==> src/rtl/calendar_date_engine.sv <==
// calendar_date_engine: BCD date keeper with Gregorian rollover, validated loads and a 34-entry HD44780 frame stream
module calendar_date_engine #(
  parameter int                       YEAR_DIGITS = 4,
  parameter logic [4*YEAR_DIGITS-1:0] RESET_YEAR  = 16'h2020,
  parameter logic [2:0]               RESET_DOW   = 3'd3
) (
  input  logic                     CLK,
  input  logic                     RESET,
  input  logic                     DAY_TICK,
  input  logic                     SET_LOAD,
  input  logic [4*YEAR_DIGITS-1:0] SET_YEAR,
  input  logic [3:0]               SET_MONTH,
  input  logic [4:0]               SET_DAY,
  input  logic [2:0]               SET_DOW,
  input  logic                     DISP_EN,
  input  logic                     LCD_READY,
  output logic                     LCD_VALID,
  output logic                     LCD_RS,
  output logic                     LCD_RW,
  output logic [7:0]               LCD_DATA,
  output logic                     FRAME_DONE,
  output logic [4*YEAR_DIGITS-1:0] YEAR_BCD,
  output logic [3:0]               MONTH,
  output logic [4:0]               DAY,
  output logic [2:0]               DOW,
  output logic                     LEAP,
  output logic                     SET_ERR
);
  localparam int YW = 4*YEAR_DIGITS;
  localparam int LPAD = (16-(YEAR_DIGITS+6))>>1;
  localparam logic [79:0] HDR = " Today is ";
  function automatic logic div4(input logic [3:0] t, input logic [3:0] o);
    return t[0] ? (o == 4'd2 || o == 4'd6) : (o == 4'd0 || o == 4'd4 || o == 4'd8);
  endfunction
  function automatic logic is_leap(input logic [YW-1:0] y);
    return (y[7:0] == 8'h00) ? div4(y[15:12], y[11:8]) : div4(y[7:4], y[3:0]);
  endfunction
  function automatic logic [4:0] mlen(input logic [3:0] m, input logic lp);
    return (m == 4'd2) ? (lp ? 5'd29 : 5'd28) :
           (m == 4'd4 || m == 4'd6 || m == 4'd9 || m == 4'd11) ? 5'd30 : 5'd31;
  endfunction
  function automatic logic [YW-1:0] yinc(input logic [YW-1:0] y);
    logic [YW-1:0] r;
    logic c;
    r = y;
    c = 1'b1;
    for (int k = 0; k < YEAR_DIGITS; k++)
      if (c) begin
        c = (r[4*k +: 4] == 4'd9);
        r[4*k +: 4] = c ? 4'd0 : r[4*k +: 4] + 4'd1;
      end
    return r;
  endfunction
  function automatic logic ydig_ok(input logic [YW-1:0] y);
    logic ok;
    ok = 1'b1;
    for (int k = 0; k < YEAR_DIGITS; k++) ok = ok & (y[4*k +: 4] <= 4'd9);
    return ok;
  endfunction
  function automatic logic [23:0] dname(input logic [2:0] w);
    return w == 3'd0 ? "SUN" : w == 3'd1 ? "MON" : w == 3'd2 ? "TUE" :
           w == 3'd3 ? "WED" : w == 3'd4 ? "THU" : w == 3'd5 ? "FRI" : "SAT";
  endfunction
  function automatic logic [15:0] bin2asc(input logic [4:0] v);
    logic [1:0] t;
    t = v >= 5'd30 ? 2'd3 : v >= 5'd20 ? 2'd2 : v >= 5'd10 ? 2'd1 : 2'd0;
    return {6'b001100, t, 4'h3, 4'(v - 5'd10 * {3'b000, t})};
  endfunction
  // Returns {RS, DATA} for frame entry i built from the frozen date snapshot.
  function automatic logic [8:0] entry(input logic [5:0] i, input logic [YW-1:0] y,
                                       input logic [3:0] m, input logic [4:0] d, input logic [2:0] w);
    logic [7:0] c;
    logic [23:0] dn;
    logic [15:0] ma, da;
    int p, q;
    dn = dname(w);
    ma = bin2asc({1'b0, m});
    da = bin2asc(d);
    p = int'(i) - 1;
    q = int'(i) - 18 - LPAD;
    c = 8'h20;
    if (i == 6'd0 || i == 6'd17) return {1'b0, (i == 6'd0) ? 8'h80 : 8'hC0};
    if (i < 6'd17) begin
      if (p < 10) c = HDR[8*(9-p) +: 8];
      else if (p < 13) c = dn[8*(12-p) +: 8];
    end else if (q >= 0 && q < YEAR_DIGITS) c = {4'h3, y[4*(YEAR_DIGITS-1-q) +: 4]};
    else if (q == YEAR_DIGITS || q == YEAR_DIGITS+3) c = 8'h2D;
    else if (q == YEAR_DIGITS+1) c = ma[15:8];
    else if (q == YEAR_DIGITS+2) c = ma[7:0];
    else if (q == YEAR_DIGITS+4) c = da[15:8];
    else if (q == YEAR_DIGITS+5) c = da[7:0];
    return {1'b1, c};
  endfunction
  logic [YW-1:0] year_q, year_d, sy_q, sy_d;
  logic [3:0] month_q, month_d, sm_q, sm_d;
  logic [4:0] day_q, day_d, sd_q, sd_d, cur_len;
  logic [2:0] dow_q, dow_d, sw_q, sw_d;
  logic err_q, err_d, set_ok;
  logic vld_q, vld_d, rs_q, rs_d, rw_q, rw_d, fd_q, fd_d, acc;
  logic [7:0] data_q, data_d;
  logic [5:0] idx_q, idx_d;
  logic [8:0] ent;
  assign LEAP = is_leap(year_q);
  assign cur_len = mlen(month_q, LEAP);
  assign set_ok = ydig_ok(SET_YEAR) && SET_MONTH >= 4'd1 && SET_MONTH <= 4'd12 && SET_DAY >= 5'd1 &&
                  SET_DAY <= mlen(SET_MONTH, is_leap(SET_YEAR)) && SET_DOW <= 3'd6;
  always_comb begin
    year_d = year_q;
    month_d = month_q;
    day_d = day_q;
    dow_d = dow_q;
    err_d = 1'b0;
    if (SET_LOAD) begin
      err_d = !set_ok;
      if (set_ok) begin
        year_d = SET_YEAR;
        month_d = SET_MONTH;
        day_d = SET_DAY;
        dow_d = SET_DOW;
      end
    end else if (DAY_TICK) begin
      dow_d = (dow_q == 3'd6) ? 3'd0 : dow_q + 3'd1;
      day_d = (day_q >= cur_len) ? 5'd1 : day_q + 5'd1;
      if (day_q >= cur_len) begin
        month_d = (month_q == 4'd12) ? 4'd1 : month_q + 4'd1;
        if (month_q == 4'd12) year_d = yinc(year_q);
      end
    end
  end
  // Pins are registered, so they are computed for the index the next cycle will hold.
  always_comb begin
    acc = vld_q & LCD_READY;
    idx_d = !DISP_EN ? 6'd0 : acc ? ((idx_q == 6'd33) ? 6'd0 : idx_q + 6'd1) : idx_q;
    fd_d = acc && idx_q == 6'd33;
    sy_d = (idx_q == 6'd0) ? year_q : sy_q;
    sm_d = (idx_q == 6'd0) ? month_q : sm_q;
    sd_d = (idx_q == 6'd0) ? day_q : sd_q;
    sw_d = (idx_q == 6'd0) ? dow_q : sw_q;
    ent = entry(idx_d, sy_d, sm_d, sd_d, sw_d);
    vld_d = DISP_EN;
    rs_d = DISP_EN ? ent[8] : 1'b1;
    rw_d = !DISP_EN;
    data_d = DISP_EN ? ent[7:0] : 8'h02;
  end
  always_ff @(posedge CLK or negedge RESET) begin
    if (!RESET) begin
      year_q <= RESET_YEAR;
      month_q <= 4'd1;
      day_q <= 5'd1;
      dow_q <= RESET_DOW;
      err_q <= 1'b0;
      sy_q <= RESET_YEAR;
      sm_q <= 4'd1;
      sd_q <= 5'd1;
      sw_q <= RESET_DOW;
      vld_q <= 1'b0;
      rs_q <= 1'b1;
      rw_q <= 1'b1;
      data_q <= 8'h02;
      idx_q <= 6'd0;
      fd_q <= 1'b0;
    end else begin
      year_q <= year_d;
      month_q <= month_d;
      day_q <= day_d;
      dow_q <= dow_d;
      err_q <= err_d;
      sy_q <= sy_d;
      sm_q <= sm_d;
      sd_q <= sd_d;
      sw_q <= sw_d;
      vld_q <= vld_d;
      rs_q <= rs_d;
      rw_q <= rw_d;
      data_q <= data_d;
      idx_q <= idx_d;
      fd_q <= fd_d;
    end
  end
  assign YEAR_BCD = year_q;
  assign MONTH = month_q;
  assign DAY = day_q;
  assign DOW = dow_q;
  assign SET_ERR = err_q;
  assign LCD_VALID = vld_q;
  assign LCD_RS = rs_q;
  assign LCD_RW = rw_q;
  assign LCD_DATA = data_q;
  assign FRAME_DONE = fd_q;
endmodule
==> config.mk <==
export PLATFORM = asap7
export DESIGN_NAME = calendar_date_engine
export DESIGN_NICKNAME = d
export VERILOG_FILES = /design/src/rtl/calendar_date_engine.sv
export SDC_FILE = /design/constraint.sdc
export NUM_CORES = 1
export LEC_CHECK = 0
export BUFFER_PORTS_ARGS = -buffer_cell BUFx2_ASAP7_75t_R
export CORE_ASPECT_RATIO = 0.8
export CORE_UTILIZATION = 45
export CORNER = TC
export CTS_BUF_LIST = BUFx16f_ASAP7_75t_R
export DETAILED_ROUTE_END_ITERATION = 6
export PLACE_DENSITY = 0.66
export SLEW_MARGIN = 15
export SYNTH_ARGS = -nofsm -noshare
export SYNTH_HDL_FRONTEND = slang
export SYNTH_SLANG_ARGS = --single-unit
==> constraint.sdc <==
# times in ps, capacitances in fF
create_clock -name CLK -period 520 [get_ports CLK]
set_input_delay 26 -clock CLK [delete_from_list [all_inputs] [get_ports CLK]]
set_output_delay 26 -clock CLK [all_outputs]
set_load 5 [all_outputs]
==> flow_metrics.env, run 1 <==
export IMPL_syn2layout_area_growth_pct=15.34
export IMPL_hold_ws_ps=4.388
export IMPL_synth_cells=633
export IMPL_grt_max_degree=49
export IMPL_die_y_um=13.93
export IMPL_intPower_mw=0.5501
export IMPL_critPathMaxFanout=13
export IMPL_setup_violations=0
export IMPL_grt_setup_unrepaired="false"
export IMPL_maxCapViolations=0
export IMPL_slew_limit_headroom_pct=29.29
export IMPL_dp_hpwl_um=1410
export IMPL_slowest_delay_ps=83
export IMPL_power_leakage_nw=67.06
export IMPL_power_mw=0.9383
export IMPL_final_period_utilization_pct=84.29
export IMPL_seq_area_frac_synth_pct=35.49
export IMPL_synth_main_ff_cell="DFFASRHQNx1"
export IMPL_drt_iter0_drc=223
export IMPL_synth_simple_area_share_pct=25.61
export IMPL_ir_drop_v=0.004309
export IMPL_synthArstFlopShare_pct=100.0
export IMPL_crit_slowest_cell="DFFASRHQNx1"
export IMPL_finalClockSkew_ps=3.706
export IMPL_p_sw_share_pct=41.36
export IMPL_finalCriticalPeriod_ps=438.3
export IMPL_htree_levels=3
export IMPL_path_cells="AND4x2 > NAND2x1 > AO21x1 > INVx2 > AND2x2 > OR4x1 > OA211x2 > AO21x1 > OR4x1"
export IMPL_hold_path_class="primary input to register"
export IMPL_num_vias=6595
export IMPL_initial_core_util_pct=46.46
export IMPL_synth_compound_area_share_pct=28.72
export IMPL_synth_cell_types=42
export IMPL_p_sw_mw=0.3881
export IMPL_status="completed"
export IMPL_clk_latency_ps=49
export IMPL_yosys_area_share_adder_pct=0.3276
export IMPL_rows=43
export IMPL_synth_xor_area_share_pct=1.001
export IMPL_fmax_mhz=2281
export IMPL_grt_util_all_layers_pct=9.686
export IMPL_grt_pass1_wl_um=2940
export IMPL_clock_path_buffers=2
export IMPL_grt_overflow_total=0
export IMPL_antenna_cells=0
export IMPL_synth_cell_area_um2=80.10
export IMPL_drive_above_1_share_pct=30.30
export IMPL_routedWlPerCell_um=2.196
export IMPL_clockPowerShare_pct=21.1
export IMPL_path_class="register to register"
export IMPL_coreArea_um2=172.4
export IMPL_first_pass_iters=4
export IMPL_ant_nets=0
export IMPL_fin_nets=798
export IMPL_cp_required_ps=561
export IMPL_setup_tns_ps=0
export IMPL_p_seq_share_pct=32.6
export IMPL_cts_made_buffers=9
export IMPL_numClockSinks=75
export IMPL_routabilityCongestion=0.5575
export IMPL_critPathCaptureType="register"
export IMPL_cp_arrival_ps=479
export IMPL_port_buffers=75
export IMPL_route_detailed_drc=0
export IMPL_cts_setup_buffers=0
export IMPL_dieArea_um2=235.7
export IMPL_die_x_um=16.92
export IMPL_synth_comb_area_leader="compound AO/OA/AOI/OAI gates"
export IMPL_vias_per_cell=7.713
export IMPL_syn_avg_cell_area_um2=0.1265
export IMPL_clkTransAtPathRegs_ps=11
export IMPL_ioPinCount=76
export IMPL_ys_ff_latch=75
export IMPL_grt_pass1_vias=5802
export IMPL_slew_violations=0
export IMPL_tightestPinTransition_ps=226.3
export IMPL_root_buffer="BUFx16f"
export IMPL_power_density_nw_per_um2=10160
export IMPL_combPwrFrac_pct=46.3
export IMPL_cts_tree="done"
export IMPL_hold_violations=0
export IMPL_postRouteWirelength_um=1878
export IMPL_cp_start_kind="register"
export IMPL_ys_warn_count=1
## critical path: cells and delay by family (launching register included)
kind | cells | cell delay, ps
AND/OR/NAND/NOR | 5 | 205
AO/OA/AOI/OAI | 3 | 114
flip-flops | 1 | 83
buffers and inverters | 1 | 26
## state kept, by name (all words and copies together) (netlist names), 3 cells and up
signal    cells
YEAR_BCD     16
sm_q          4
MONTH         4
sd_q          5
LCD_DATA      8
DAY           5
idx_q         6
DOW           3
sy_q         16
sw_q          3
## cell usage after synthesis (6+ instances only)
cell	count	area [um^2]
NOR2x1	14	1.225
OR4x1	10	1.021
OR3x1	23	2.012
AND4x1	19	1.939
DFFASRHQNx1	75	28.43
AND2x2	36	3.149
OAI21x1	8	0.9331
OA211x2	23	2.683
AND3x1	48	4.199
BUFx2	34	2.479
AO21x1	71	6.211
AO22x1	7	0.9185
NAND2x1	45	3.937
INVx1	78	3.412
OA21x2	44	4.491
AO32x1	14	1.633
AOI21x1	19	2.216
AO221x1	6	0.8748
## repair_timing
action | in CTS | in global routing
hold endpoints to repair | 1 | 0
gates resized for setup | 0 | 0
endpoints found under the setup margin | 0 | 0
hold buffers | 1 | 0
## worst paths after layout
check	start	to	slack, ps	cells past startpoint
hold / removal	SET_YEAR[5]	YEAR_BCD[5]$_DFFE_PN1P_	4	3
min in group asynchronous	RESET	MONTH[3]$_DFFE_PN0P_	16	1
hold reg to reg	YEAR_BCD[7]$_DFFE_PN0P_	YEAR_BCD[7]$_DFFE_PN0P_	65	1
setup / recovery	idx_q[2]$_DFF_PN0_	LCD_DATA[0]$_DFF_PN0_	82	9
setup reg to reg	idx_q[2]$_DFF_PN0_	LCD_DATA[0]$_DFF_PN0_	82	9
max in group asynchronous	RESET	LCD_RW$_DFF_PN1_	379	2
## area by class of cell
| class | instances | area, um^2 |
|---|---|---|
| clock inverters | 7 | 0.4520 |
| tie cells | 75 | 3.281 |
| multi-input cells | 433 | 44.59 |
| inverters | 82 | 3.660 |
| clock buffers | 9 | 2.887 |
| repair buffers | 88 | 6.590 |
| well taps | 86 | 2.508 |
| flip-flops and latches | 75 | 28.43 |
| fillers | 978 | 80.02 |
## power by group through the flow
stage          clock network (mW)  logic [mW]  registers, mW
6_report                    0.198       0.435          0.306
5_1_grt                     0.206       0.454          0.310
4_1_cts                     0.200       0.435          0.305
3_5_place_dp                    0       0.433          0.308
3_3_place_gp                    0       0.429          0.307
2_1_floorplan                   0       0.379          0.281
## cell usage in the layout (no fill, tap or decap), types with 6 or more instances in the layout
master,instances
AND3x1,48
NAND2x1,45
AO32x1,14
BUFx3,12
AND4x1,19
TIEHIx1,75
OR3x1,23
DFFASRHQNx1,75
AOI21x1,19
BUFx16f,9
AO21x1,71
NOR2x1,14
INVx2,6
OR4x1,10
INVx1,79
AO221x1,6
AND2x2,36
BUFx2,76
AO22x1,7
OAI21x1,8
OA211x2,23
OA21x2,44
## layer usage
metal,wire length [um],vias to the layer above,global-route usage [%]
M1,-,2425,-
M2,726,3649,23.90
M3,882,457,18.08
M4,214,64,3.107
M5,55,0,2.486
M6,0,0,0
M7,0,-,0
## metrics by stage
step | cells | instance area (um^2) | worst slack [ps] | util, %
2_1_floorplan | 707 | 83.34 | 116.0 | -
3_3_place_gp | 838 | 88.98 | 98.15 | 51.61
3_5_place_dp | 838 | 88.98 | 87.75 | 51.61
4_1_cts | 855 | 92.39 | 83.99 | 53.59
5_1_grt | 855 | 92.39 | 71.77 | 53.59
6_report | 855 | 92.39 | 81.67 | 53.59
## cells by family after synthesis
| group | count (synthesis) |
|---|---|
| AOI/OAI and AO/OA | 209 |
| xor gates and xnor gates | 5 |
| adders and majority gates | 2 |
| buffers and inverters | 124 |
| DFF | 75 |
| other | 1 |
| and+or+nand+nor | 217 |
Note: power is estimated with default switching activity, not from simulation.
==> inputs of run 2 (changes only) <==
Clock period 520 ps to 430 ps, I/O delays scaled along.
==> run 2 against run 1 <==
- final area rose by 1.1%
- combinational power rose by 26%
- first-iteration DRC count fell by 27%
- critical path type unchanged
- maximum frequency rose by 6.5%
- utilization rose by 0.60 points
- flip-flop and latch count did not move
- clock power rose by 21%
- final cell count rose by 1.2%
==> flow_metrics.env, run 2 (synthesis results as in run 1) <==
export IMPL_hold_violations=0
export IMPL_hold_path_class="primary input to register"
export IMPL_cp_start_kind="register"
export IMPL_route_detailed_drc=0
export IMPL_routabilityCongestion=0.5821
export IMPL_slew_limit_headroom_pct=50.76
export IMPL_status="completed"
export IMPL_die_x_um=16.92
export IMPL_dieArea_um2=235.7
export IMPL_initial_core_util_pct=46.46
export IMPL_grt_overflow_total=0
export IMPL_antenna_cells=0
export IMPL_rows=43
export IMPL_path_class="register to register"
export IMPL_power_mw=1.146
export IMPL_cp_required_ps=470
export IMPL_tightestPinTransition_ps=157.6
export IMPL_finalClockSkew_ps=4.115
export IMPL_grt_util_all_layers_pct=9.617
export IMPL_grt_setup_unrepaired="false"
export IMPL_port_buffers=75
export IMPL_final_common_cell="INVx1"
export IMPL_ioPinCount=76
export IMPL_grt_pass1_wl_um=2939
export IMPL_maxCapViolations=0
export IMPL_critPathMaxFanout=33
export IMPL_setup_tns_ps=0
export IMPL_htree_levels=3
export IMPL_setup_violations=0
export IMPL_num_vias=6595
export IMPL_die_y_um=13.93
export IMPL_power_leakage_nw=68.62
export IMPL_final_period_utilization_pct=95.75
export IMPL_finalCriticalPeriod_ps=411.7
export IMPL_routedWlPerCell_um=2.147
export IMPL_power_density_nw_per_um2=12260
export IMPL_layout_common_cells="79 x INVx1, 77 x BUFx2, 75 x DFFASRHQNx1, 75 x TIEHIx1, 71 x AO21x1"
export IMPL_grt_max_degree=49
export IMPL_cts_made_buffers=9
export IMPL_syn2layout_area_growth_pct=16.64
export IMPL_fin_nets=808
export IMPL_numClockSinks=75
export IMPL_coreArea_um2=172.4
export IMPL_drive_above_1_share_pct=31.19
export IMPL_ir_drop_v=0.004748
export IMPL_cp_arrival_ps=452
export IMPL_cts_resized=0
export IMPL_critPathCaptureType="register"
export IMPL_drt_iter0_drc=162
export IMPL_clkTransAtPathRegs_ps=10
export IMPL_cts_tree="done"
export IMPL_first_pass_iters=4
export IMPL_cts_setup_buffers=0
export IMPL_vias_per_cell=7.624
export IMPL_ant_nets=0
export IMPL_dp_hpwl_um=1430
export IMPL_postRouteWirelength_um=1857
export IMPL_fillCellCount=926
export IMPL_clk_latency_ps=48
export IMPL_root_buffer="BUFx16f"
export IMPL_slew_violations=0
export IMPL_clock_path_buffers=2
export IMPL_fmax_mhz=2429
export IMPL_grt_pass1_vias=5914
==> run 2: through the flow <==
step                      hold WS (ps)  cell area (um^2)  util [%]  worst slack, ps  cells
after CTS                        1.246             93.43     54.19            22.62    865
after global routing            0.7895             93.43     54.19            6.333    865
final                            3.193             93.43     54.19            18.29    865
after floorplan                 -5.168             83.34         -            26.04    707
after detailed placement         39.31             89.94     52.17            26.58    847
after global placement           38.98             89.94     52.17            31.64    847
==> run 2: repair_timing <==
item                                    CTS  global route
endpoints found under the setup margin    0             0
endpoints found under the hold margin     6             0
hold buffers                              2             0
==> run 2: layer usage <==
layer  track usage (%)  routed length (um)
M2               23.31                 692
M3               18.25                 888
M4               3.124                 221
M5               2.486                  55
M6                   0                   0
M7                   0                   0
==> run 2: area by class of cell <==
| class | count | area, um^2 | area share (%) |
|---|---|---|---|
| clock buffer | 9 | 2.887 | 3.090 |
| clock inverter | 7 | 0.4520 | 0.4838 |
| sequential | 75 | 28.43 | 30.43 |
| tie | 75 | 3.281 | 3.511 |
| inverter | 82 | 3.660 | 3.917 |
| tap | 86 | 2.508 | 2.684 |
| timing repair buffer | 98 | 7.625 | 8.162 |
| multi-input combinational | 433 | 44.59 | 47.72 |
==> run 2: report_power, final <==
group | leakage [nW] | internal (mW) | switching (mW)
Sequential | 13.2 | 0.292 | 0.0681
Combinational | 50.4 | 0.235 | 0.311
Clock | 5.04 | 0.148 | 0.0913
Total | 68.6 | 0.675 | 0.470
==> run 2: worst paths after layout <==
kind,startpoint,endpoint,slack [ps],depth (start not counted)
setup / recovery,idx_q[1]$_DFF_PN0_,LCD_DATA[3]$_DFF_PN0_,18,8
hold / removal,SET_YEAR[6],YEAR_BCD[6]$_DFFE_PN0P_,3,3
setup reg to reg,idx_q[1]$_DFF_PN0_,LCD_DATA[3]$_DFF_PN0_,18,8
hold reg to reg,YEAR_BCD[7]$_DFFE_PN0P_,YEAR_BCD[7]$_DFFE_PN0P_,62,1
max in group asynchronous,RESET,sy_q[13]$_DFF_PN1_,280,3
min in group asynchronous,RESET,LCD_VALID$_DFF_PN0_,12,2
==> run 2: worst max-delay path: stages, from the launching register on <==
cell and delay (ps):
DFFASRHQNx1 62, AND4x2 62, NAND2x1 40, BUFx3 57
OA21x2 45, AND2x2 21, OR3x1 29, AO32x1 31
OR4x1 38
==> inputs of run 3 (changes only) <==
Settings changed: CORE_ASPECT_RATIO 0.8 to 1.25.
==> run 3 against run 2 <==
- clock power hardly changed
- register-to-register slack better by 6 ps
- routed wire length is 1.2% lower
- final area is 1.1% higher
- flip-flop and latch count stayed put
- largest cell class unchanged
- combinational power is 2% higher
- power is 0.62% higher
- hold slack worse by 1.6 ps
- utilization is 0.36 points higher
- final cell count is 3.0% higher
- clock-buffer cell count stayed put
- sequential power is 2% lower
- highest routed layer unchanged
==> flow_metrics.env, run 3 (synthesis results as in run 1) <==
export IMPL_power_density_nw_per_um2=12200
export IMPL_vias_per_cell=7.312
export IMPL_grt_setup_unrepaired="false"
export IMPL_hold_path_class="primary input to asynchronous set/reset pin"
export IMPL_final_area_um2=94.48
export IMPL_antenna_cells=0
export IMPL_htree_levels=3
export IMPL_root_buffer="BUFx16f"
export IMPL_tightestPinTransition_ps=154.2
export IMPL_fillCellCount=954
export IMPL_multi_input_comb_area_um2=44.59
export IMPL_numClockSinks=75
export IMPL_postRouteWirelength_um=1835
export IMPL_critPathCaptureType="register"
export IMPL_slew_limit_headroom_pct=51.81
export IMPL_clk_latency_ps=49
export IMPL_regArea_um2=28.43
export IMPL_die_x_um=13.93
export IMPL_fin_nets=812
export IMPL_post_place_ws_ps=31.86
export IMPL_rows=54
export IMPL_fin_ws_ps=24.55
export IMPL_syn2layout_area_growth_pct=17.95
export IMPL_routedWlPerCell_um=2.059
export IMPL_rr_startpoint="idx_q[0]$_DFF_PN0_"
export IMPL_dp_hpwl_um=1391
export IMPL_p_seq_share_pct=30.7
export IMPL_p_sw_share_pct=40.86
export IMPL_setup_tns_ps=0
export IMPL_grt_overflow_total=0
export IMPL_cp_start_kind="register"
export IMPL_cts_setup_buffers=0
export IMPL_drt_iter0_drc=223
export IMPL_finalClockSkew_ps=4.509
export IMPL_route_detailed_drc=0
export IMPL_grt_pass1_vias=6048
export IMPL_final_common_cell="INVx1"
export IMPL_grt_pass1_wl_um=2901
export IMPL_layout_common_cells="81 x INVx1, 78 x BUFx2, 75 x DFFASRHQNx1, 75 x TIEHIx1, 71 x AO21x1"
export IMPL_cts_resized=0
export IMPL_critPathMaxFanout=9
export IMPL_path_class="register to register"
export IMPL_ant_nets=0
export IMPL_grt_max_degree=76
export IMPL_clockPowerShare_pct=21.0
export IMPL_cp_required_ps=470
export IMPL_crit_start="idx_q[0]$_DFF_PN0_"
export IMPL_dieArea_um2=235.7
export IMPL_ff2ff_setup_slack_ps=25
export IMPL_fmax_mhz=2466
export IMPL_die_y_um=16.92
export IMPL_num_vias=6515
export IMPL_hold_violations=0
export IMPL_status="completed"
export IMPL_routabilityCongestion=0.5558
export IMPL_final_period_utilization_pct=94.29
export IMPL_port_buffers=75
export IMPL_p_sw_mw=0.4709
export IMPL_clkTransAtPathRegs_ps=11
export IMPL_final_util_pct=54.55
export IMPL_placed_cells=872
export IMPL_clock_path_buffers=2
export IMPL_ir_drop_v=0.003450
export IMPL_ff2ff_path_depth=9
export IMPL_cp_arrival_ps=445
export IMPL_maxCapViolations=0
export IMPL_regToRegEndpoint="LCD_DATA[1]$_DFF_PN1_"
export IMPL_grt_util_all_layers_pct=9.480
export IMPL_crit_end="LCD_DATA[1]$_DFF_PN1_"
export IMPL_cts_made_buffers=9
export IMPL_power_leakage_nw=69.19
export IMPL_stdcell_count=891
export IMPL_drive_above_1_share_pct=31.29
export IMPL_initial_core_util_pct=46.25
export IMPL_slew_violations=0
export IMPL_finalCriticalPeriod_ps=405.4
export IMPL_coreArea_um2=173.2
export IMPL_intPower_mw=0.6816
export IMPL_postPlaceCellArea_um2=90.91
export IMPL_setup_violations=0
export IMPL_combPwrFrac_pct=48.3
export IMPL_hold_ws_ps=1.545
export IMPL_ioPinCount=76
export IMPL_first_pass_iters=4
export IMPL_cts_tree="done"
export IMPL_power_mw=1.153
run 3: cell count changes in the layout (fill, tap and decap cells not counted):
cell and delta:
INVx6 +1, BUFx6f +1, INVx3 -1, INVx1 +2, BUFx2 +1, INVx2 -2
BUFx3 +2
run 3: metal layers:
metal	wire [um]	GRT usage, %
M7	0	0
M6	0	0
M5	42	2.306
M4	163	2.478
M3	987	20.90
M2	642	20.17
run 3: area by class of cell:
class | instances | share of cell area [%]
Tie cell | 75 | 3.472
Clock buffer | 9 | 3.056
Inverter | 82 | 3.873
Tap cell | 108 | 3.333
Multi-Input combinational cell | 433 | 47.19
Sequential cell | 75 | 30.09
Clock inverter | 7 | 0.4938
Timing Repair Buffer | 102 | 8.488
run 3: timing repair:
item,in CTS,in global routing
hold endpoints to repair,3,0
hold buffers,3,0
endpoints found under the setup margin,0,0
run 3: worst min path at each step:
stage,from,to
CTS,RESET,idx_q[4]$_DFF_PN0_
floorplan,RESET,DAY[0]$_DFFE_PN1P_
global placement,DISP_EN,LCD_VALID$_DFF_PN0_
global route,RESET,idx_q[4]$_DFF_PN0_
detailed placement,DISP_EN,LCD_VALID$_DFF_PN0_
finish,RESET,idx_q[5]$_DFF_PN0_
run 3: critical path, cell delays in order (launching register included):
cell and delay (ps):
DFFASRHQNx1 79, INVx1 34, AND4x1 39, OA21x2 33, INVx1 34, OA211x2 51
AO21x1 23, AND2x2 24, OA211x2 39, OR4x1 38
run 3: power by group through the flow:
stage	Sequential [mW]	Clock [mW]	Combinational (mW)
after floorplan	0.340	0	0.458
after global placement	0.356	0	0.550
after detailed placement	0.357	0	0.556
after CTS	0.354	0.243	0.558
after global routing	0.360	0.250	0.580
final	0.354	0.242	0.556
